[config.mk]
export PLATFORM = ihp-sg13g2
export DESIGN_NAME = lv_owt_req_agent
export DESIGN_NICKNAME = d
export VERILOG_FILES = /design/src/rtl/lv_owt_req_agent.sv
export SDC_FILE = /design/constraint.sdc
export NUM_CORES = 1
export LEC_CHECK = 0
export CAP_MARGIN = 20
export CORE_MARGIN = 22
export CORE_UTILIZATION = 62
export CTS_CLUSTER_SIZE = 4
export DETAILED_ROUTE_END_ITERATION = 10
export DONT_BUFFER_PORTS = 1
export GPL_ROUTABILITY_DRIVEN = 1
export PLACE_DENSITY = 0.81
export SKIP_LAST_GASP = 1
export SLEW_MARGIN = 15
export SYNTH_ARGS = -nofsm -noshare
export SYNTH_HDL_FRONTEND = slang
export SYNTH_SLANG_ARGS = --single-unit
[constraint.sdc]
create_clock -name i_clk -period 1.4 [get_ports i_clk]
set_clock_uncertainty 0.05 [all_clocks]
set_input_delay 0.21 -clock i_clk [delete_from_list [all_inputs] [get_ports i_clk]]
set_output_delay 0.21 -clock i_clk [all_outputs]
set_load 0.02 [all_outputs]
[src/rtl/lv_owt_req_agent.sv]
// LV-side register request agent for the one-wire transfer link.
// Frames spi_owt requests for the HV die and returns ack or read data.
module lv_owt_req_agent #(
    parameter int                REG_AW      = 7,
    parameter int                REG_DW      = 8,
    parameter int                TIMEOUT_CYC = 255,
    parameter int                MAX_RETRY   = 2,
    parameter logic [REG_DW-1:0] ERR_RDATA   = 8'hFF
) (
    input  logic                     i_clk,
    input  logic                     i_rst_n,
    input  logic                     i_spi_owt_wr_req,
    input  logic                     i_spi_owt_rd_req,
    input  logic [REG_AW-1:0]        i_spi_owt_addr,
    input  logic [REG_DW-1:0]        i_spi_owt_data,
    output logic                     o_owt_tx_spi_ack,
    output logic                     o_hv_reg_vld,
    output logic [REG_DW-1:0]        o_hv_ang_reg_data,
    output logic                     o_owt_tx_vld,
    output logic [REG_AW+REG_DW:0]   o_owt_tx_frame,
    input  logic                     i_owt_tx_rdy,
    input  logic                     i_owt_tx_done,
    input  logic                     i_owt_rx_vld,
    input  logic [REG_AW-1:0]        i_owt_rx_addr,
    input  logic [REG_DW-1:0]        i_owt_rx_data,
    input  logic                     i_owt_rx_crc_ok,
    output logic                     o_owt_err,
    output logic                     o_owt_busy
);

    localparam int FW = 1 + REG_AW + REG_DW;
    localparam int TW = (TIMEOUT_CYC > 0) ? $clog2(TIMEOUT_CYC + 1) : 1;
    localparam int RW = (MAX_RETRY > 0) ? $clog2(MAX_RETRY + 1) : 1;
    localparam logic [TW-1:0] TMAX = TW'(TIMEOUT_CYC);
    localparam logic [RW-1:0] RMAX = RW'(MAX_RETRY);

    typedef enum logic [2:0] {
        IDLE,
        SEND,
        WAIT_TX,
        WAIT_RSP,
        RETRY,
        ACK,
        DROP
    } state_t;

    state_t            state_q, state_d;
    logic [FW-1:0]     frame_q;
    logic [TW-1:0]     tmr_q;
    logic [RW-1:0]     rty_q;
    logic [REG_DW-1:0] rdata_q;
    logic              err_q;

    logic              latch;
    logic              tmr_clr;
    logic              rty_inc;
    logic              cap;
    logic              fail;
    logic              rw;
    logic [REG_AW-1:0] addr;

    assign rw   = frame_q[FW-1];
    assign addr = frame_q[FW-2 -: REG_AW];

    always_comb begin
        state_d = state_q;
        latch   = 1'b0;
        tmr_clr = 1'b0;
        rty_inc = 1'b0;
        cap     = 1'b0;
        fail    = 1'b0;
        unique case (state_q)
            IDLE: begin
                if (i_spi_owt_wr_req || i_spi_owt_rd_req) begin
                    latch   = 1'b1;
                    state_d = SEND;
                end
            end
            SEND: begin
                if (i_owt_tx_rdy) begin
                    tmr_clr = 1'b1;
                    state_d = WAIT_TX;
                end
            end
            WAIT_TX: begin
                if (i_owt_tx_done) begin
                    tmr_clr = 1'b1;
                    state_d = rw ? ACK : WAIT_RSP;
                end else if (tmr_q == TMAX) begin
                    state_d = RETRY;
                end
            end
            WAIT_RSP: begin
                // A response beats a same-cycle timeout.
                if (i_owt_rx_vld) begin
                    if (i_owt_rx_crc_ok && (i_owt_rx_addr == addr)) begin
                        cap     = 1'b1;
                        state_d = ACK;
                    end else begin
                        state_d = RETRY;
                    end
                end else if (tmr_q == TMAX) begin
                    state_d = RETRY;
                end
            end
            RETRY: begin
                if (rty_q < RMAX) begin
                    rty_inc = 1'b1;
                    state_d = SEND;
                end else begin
                    fail    = 1'b1;
                    state_d = ACK;
                end
            end
            ACK: begin
                state_d = DROP;
            end
            DROP: begin
                if (!i_spi_owt_wr_req && !i_spi_owt_rd_req) begin
                    state_d = IDLE;
                end
            end
            default: begin
                state_d = IDLE;
            end
        endcase
    end

    always_ff @(posedge i_clk) begin
        if (!i_rst_n) begin
            state_q <= IDLE;
            frame_q <= '0;
            tmr_q   <= '0;
            rty_q   <= '0;
            rdata_q <= '0;
            err_q   <= 1'b0;
        end else begin
            state_q <= state_d;
            err_q   <= fail;
            // Write wins when both requests are raised together.
            if (latch) begin
                if (i_spi_owt_wr_req) begin
                    frame_q <= {1'b1, i_spi_owt_addr, i_spi_owt_data};
                end else begin
                    frame_q <= {1'b0, i_spi_owt_addr, {REG_DW{1'b0}}};
                end
            end
            if (latch) begin
                rty_q <= '0;
            end else if (rty_inc) begin
                rty_q <= rty_q + 1'b1;
            end
            if (tmr_clr) begin
                tmr_q <= '0;
            end else if ((state_q == WAIT_TX || state_q == WAIT_RSP) &&
                         (tmr_q != {TW{1'b1}})) begin
                tmr_q <= tmr_q + 1'b1;
            end
            if (cap) begin
                rdata_q <= i_owt_rx_data;
            end else if (fail && !rw) begin
                rdata_q <= ERR_RDATA;
            end
        end
    end

    assign o_owt_tx_vld      = (state_q == SEND);
    assign o_owt_tx_frame    = frame_q;
    assign o_owt_tx_spi_ack  = (state_q == ACK) && rw;
    assign o_hv_reg_vld      = (state_q == ACK) && !rw;
    assign o_hv_ang_reg_data = rdata_q;
    assign o_owt_err         = err_q;
    assign o_owt_busy        = (state_q != IDLE);

endmodule

# ---- Word level (Yosys, flattened, before mapping)
# Cells that the tools add are included.
dict set report classes {
  n_addsub 2
  mul 0
  div_mod_pow 0
  n_lt_le_gt_ge 1
  eq_ne 12
  shift 0
  n_mux 25
  bitwise_logic 1
  n_reduce_logical 17
}
# cell count
set ops {}
lappend ops {{$mux W3} 8}
lappend ops {{$pmux W3 S7} 1}
lappend ops {{$mux W16} 1}
lappend ops {{$mux W8} 2}
lappend ops {{$mux W1} 12}
lappend ops {{$eq A3 B3 Y1 const B} 3}
lappend ops {{$add A8 B1 Y8 const B} 1}
lappend ops {{$eq A8 B8 Y1 const B} 1}
lappend ops {{$ne A8 B8 Y1 const B} 1}
lappend ops {{$eq A7 B7 Y1} 1}
lappend ops {{$eq A3 B2 Y1 const B} 2}
lappend ops {{$logic_and A1 B1 Y1} 6}
lappend ops {{$ne A2 B2 Y1 const B} 2}
lappend ops {{$reduce_or A2 Y1} 2}
lappend ops {{$eq A3 B1 Y1 const B} 1}
lappend ops {{$logic_not A1 Y1} 3}
lappend ops {{$logic_not A3 Y1} 1}
lappend ops {{$reduce_and A3 Y1} 1}
lappend ops {{$reduce_bool A3 Y1} 1}
lappend ops {{$add A2 B1 Y2 const B} 1}
lappend ops {{$logic_or A1 B1 Y1} 2}
lappend ops {{$lt A2 B2 Y1 const B} 1}
lappend ops {{$ne A2 B1 Y1 const B} 1}
lappend ops {{$pmux W1 S2} 1}
lappend ops {{other kinds (2)} 2}
dict set report word_totals {
  reg_bits 38
  latch_bits 0
  ramBits 0
  mem_bits_ro 0
  input_bits 38
  out_inout_bits 29
  wordCells 64
  mem_count 0
}

# ---- Logic depth before layout (Yosys ltp)
dict set report depth {
  depth_word 6
  mapped_depth 7
  mapped_depth_nobuf 5
}

# ---- Worst setup path after synthesis
# No wires, ideal clock.
dict set report synth_path {
  path_kind {reg2reg}
  from {reg frame_q[11], in the netlist o_owt_tx_frame[11]}
  to {reg rdata_q[0], in the netlist o_hv_ang_reg_data[0]}
  setup_time_ns 0.117
  arrival_time_ns 0.939
  required_time_ns 1.233
  slack_ns 0.294
  path_stages_with_launch 7
  path_buffers 1
  synth_period_minus_slack_ns 1.106
  path_cell_list {dfrbpq_1 > xor2_1 > nor4_2 > nand4_1 > buf_4 > mux2_1 > and2_1}
}
dict set report synth_via {
  elab_chain_len 6
  word_cells_on_any_way 7
  cone_classes {eq/ne (1); mux (4); reduce/logical (2)}
}
# element line_no
set synth_lines {}
lappend synth_lines {{start, declared} 48} ;# logic [FW-1:0] frame_q;
lappend synth_lines {{start signal, assigned} 143} ;# frame_q <= {1'b1, i_spi_owt_addr, i_spi_owt_data};
lappend synth_lines {{start signal, assigned} 145} ;# frame_q <= {1'b0, i_spi_owt_addr, {REG_DW{1'b0}}};
lappend synth_lines {{$eq A7 B7 Y1 *} 96} ;# if (i_owt_rx_crc_ok && (i_owt_rx_addr == addr)) begin
lappend synth_lines {{$logic_and A1 B1 Y1 *} 96}
lappend synth_lines {{$mux W1 *} 96}
lappend synth_lines {{$mux W1 *} 95} ;# if (i_owt_rx_vld) begin
lappend synth_lines {{$mux W1 *} 72} ;# unique case (state_q)
lappend synth_lines {{$mux W8 or $reduce_bool A2 Y1 (tied branches)} n/a}
lappend synth_lines {{end signal, assigned} 160} ;# rdata_q <= i_owt_rx_data;
lappend synth_lines {{end, declared} 51} ;# logic [REG_DW-1:0] rdata_q;
# Every way passes the cells marked *; elsewhere a longest branch is shown, timed or not.
# A chain may end at the register's enable or synchronous reset.

# ---- Final worst setup path
dict set report layout_path {
  from {reg frame_q[13], in the netlist o_owt_tx_frame[13]}
  to {reg rdata_q[3], in the netlist o_hv_ang_reg_data[3]}
}
# The elaborated chain is that of the path after synthesis.

==> flow_summary.ini <==
[timing]
drv_fanout = 0
period_share_pct = 91.9
rsz0062_at_grt = false
setup_viol = 0
fmax_mhz = 778
period_needed_ns = 1.29
relSlewSlack_pct = 89.7
final_max_slew_viol_count = 0
hold_viol_final = 0
layout_setup_ws_ns = 0.114
setup_tns_ns = 0
tightest_slew_ns = 0.258

[worst_setup_path]
critical_path_required_ns = 1.45
crit_type = reg2reg
crit_path_start_kind = flip-flop
crit_path_max_fanout = 8
critPathMaxStageDelay_ns = 0.27
critPathSlowestCell = dfrbpq_1
path_buf_inv = 1
crit_family = simple AND/OR/NAND/NOR gates
critPathCaptureType = flip-flop
worst-endpoint-arrival_ns = 1.34
cp_cell_sequence = xor2_1 -> nor3_2 -> nand4_1 -> buf_1 -> mux2_1 -> and2_1

[global_routing]
gr-usage-all-layers_pct = 6.65
grt_pass1_vias = 1496
grt_overflow = 0
grt_pass1_wl_um = 10100
grt_max_degree = 22
antenna_found_initial = 0

[worst_hold_path]
hold_path_class = in2reg

[route]
first_iter_violations = 73
vias_per_cell = 5.48
wire_per_inst_um = 25.0
postRouteAntennaNets = 0
drc = 0
dr_total_vias = 1437
wirelength_um = 6560
first_pass_iters = 4

[synth]
synth_top_area_cell = dfrbpq_1
synthCells = 208
synth_warnings = 1
ys_seq_elements = 38
synth.distinct_cells = 34
syn_avg_cell_area_um2 = 17.7
syn_area_um2 = 3680
synth.top_cell.area_share_pct = 50.6
yosysSeqAreaShare_pct = 50.6
synthTopCellsByArea = dfrbpq_1 (51%), mux2_1 (7.4%), and2_1 (5.4%)

[power]
power_frac_comb_pct = 11.4
vdd_drop_max_mv = 4.42
finalPower_uw = 2340
clkPwrFrac_pct = 20.3
p_int_uw = 1900
switching_share_pct = 18.7
switching_power_uw = 436
powerDensity_nw_per_um2 = 574
leakage_uw = 0.127
p_seq_share_pct = 68.3

[clocking]
cts.sinks = 38
cts_tree = built
cts_max_level = 3
cts-root-buf = buf_4
clk_latency_ns = 0.22
cts_setup_buffers = 0
cts.clk_slew.worst_paths_ns = 0.04
cts_buffers = 9
post_cts_resize_count = 0
clock_path_buffers = 2
cts_hold_buf = 0

[floorplan]
core_area_um2 = 5810
taps = 0
initial_core_util_pct = 63.3
fp.dieArea_um2 = 14600
die_h_um = 121
rows = 20
pin_count = 67
die_w_um = 121

[run]
drv_cap = 0

[placement]
port_buffers = 0
placedCellCount = 251
hpwl_um = 5410
pre_cts_ws_ns = 0.112
place.gp.congestion = 0.539

[finish]
syn_to_final_growth_pct = 10.8
final_cells = 262
fill_cells = 282
drive_gt1_share_pct = 9.92
nNetsFinal = 300
antenna_cells = 0

[outcome]
status = finished, final reports clean
-- synthesized netlist by cell type (all sizes together) --
cell	number
nand4	4
nor2	19
nand2b	11
xor2	8
dfrbpq	38
and4	1
o21ai	7
and2	23
xnor2	1
inv	15
nand3b	1
mux2	15
nor3	11
and3	5
or2	1
a21o	1
buf	9
a21oi	10
tiehi	1
dlygate4sd1	1
nor2b	7
nand3	2
a22oi	11
nor4	1
nand2	5
-- cell type report --
| type | count | area [um2] | share of cell area, % |
|---|---|---|---|
| Tie cell | 38 | 276 | 6.77 |
| Timing Repair Buffer | 16 | 118 | 2.89 |
| Clock inverter | 2 | 10.9 | 0.267 |
| Sequential cell | 38 | 1860 | 45.7 |
| Multi-Input combinational cell | 144 | 1600 | 39.2 |
| Inverter | 15 | 81.6 | 2.00 |
| Clock buffer | 9 | 131 | 3.21 |
-- cells by family (layout without fill, tap and decap cells) --
logic type | count (synthesis) | after routing | synth area share (%)
AO/OA/AOI/OAI | 29 | 29 | 7.78
other | 1 | 38 | 0.197
multiplexers | 15 | 15 | 7.40
AND/OR/NAND/NOR | 91 | 91 | 24.7
flip-flops | 38 | 38 | 50.6
XOR/XNOR | 9 | 9 | 3.55
buffers and inverters | 25 | 42 | 5.77
-- per-layer routing --
| metal | wire length [um] | global-route usage, % | share of wire [%] |
|---|---|---|---|
| Metal3 | 2540 | 9.16 | 39 |
| Metal2 | 3910 | 18.7 | 60 |
| Metal5 | 6 | 0 | 0.091 |
| Metal4 | 99 | 0 | 1.5 |
-- flip-flops by register name (all words and copies together) (netlist names) --
name               count
o_owt_tx_frame        16
o_hv_ang_reg_data      8
tmr_q                  8
state_q                3
rty_q                  2
o_owt_err              1
-- placed cells by master (no fill, tap or decap), types with 9 or more instances in the layout --
cell	instances
dfrbpq_1	38
buf_1	15
inv_1	17
a21oi_1	10
nor2_1	18
buf_4	9
and2_1	22
a22oi_1	11
tiehi	38
mux2_1	15
-- power by group through the flow --
stage	sequential, uW	combinational (uW)	clock, uW
finish	1600	266	475
global route	1600	294	527
CTS	1600	264	492
detailed placement	1620	263	0
global placement	1610	256	0
floorplan	1610	220	0
-- through the flow --
| stage | cell area, um2 | util, % | hold slack [ns] |
|---|---|---|---|
| floorplan | 3950 | - | 0.223 |
| global placement | 3930 | 67.8 | 0.239 |
| detailed placement | 3930 | 67.8 | 0.247 |
| CTS | 4080 | 70.2 | 0.0182 |
| global route | 4080 | 70.2 | 0.00591 |
| finish | 4080 | 70.2 | 0.0209 |
-- final timing paths --
path / depth (start not counted) / end / startpoint / slack, ns
max: 6 / o_hv_ang_reg_data[3]$_SDFFE_PN0P_ / o_owt_tx_frame[13]$_SDFFE_PN0P_ / 0.11
min: 1 / o_owt_tx_frame[12]$_SDFFE_PN0P_ / i_rst_n / 0.02
max reg2reg: 6 / o_hv_ang_reg_data[3]$_SDFFE_PN0P_ / o_owt_tx_frame[13]$_SDFFE_PN0P_ / 0.11
min reg2reg: 2 / tmr_q[3]$_SDFFE_PP0P_ / tmr_q[3]$_SDFFE_PP0P_ / 0.26
No activity file was read; power rests on OpenSTA's default activity.
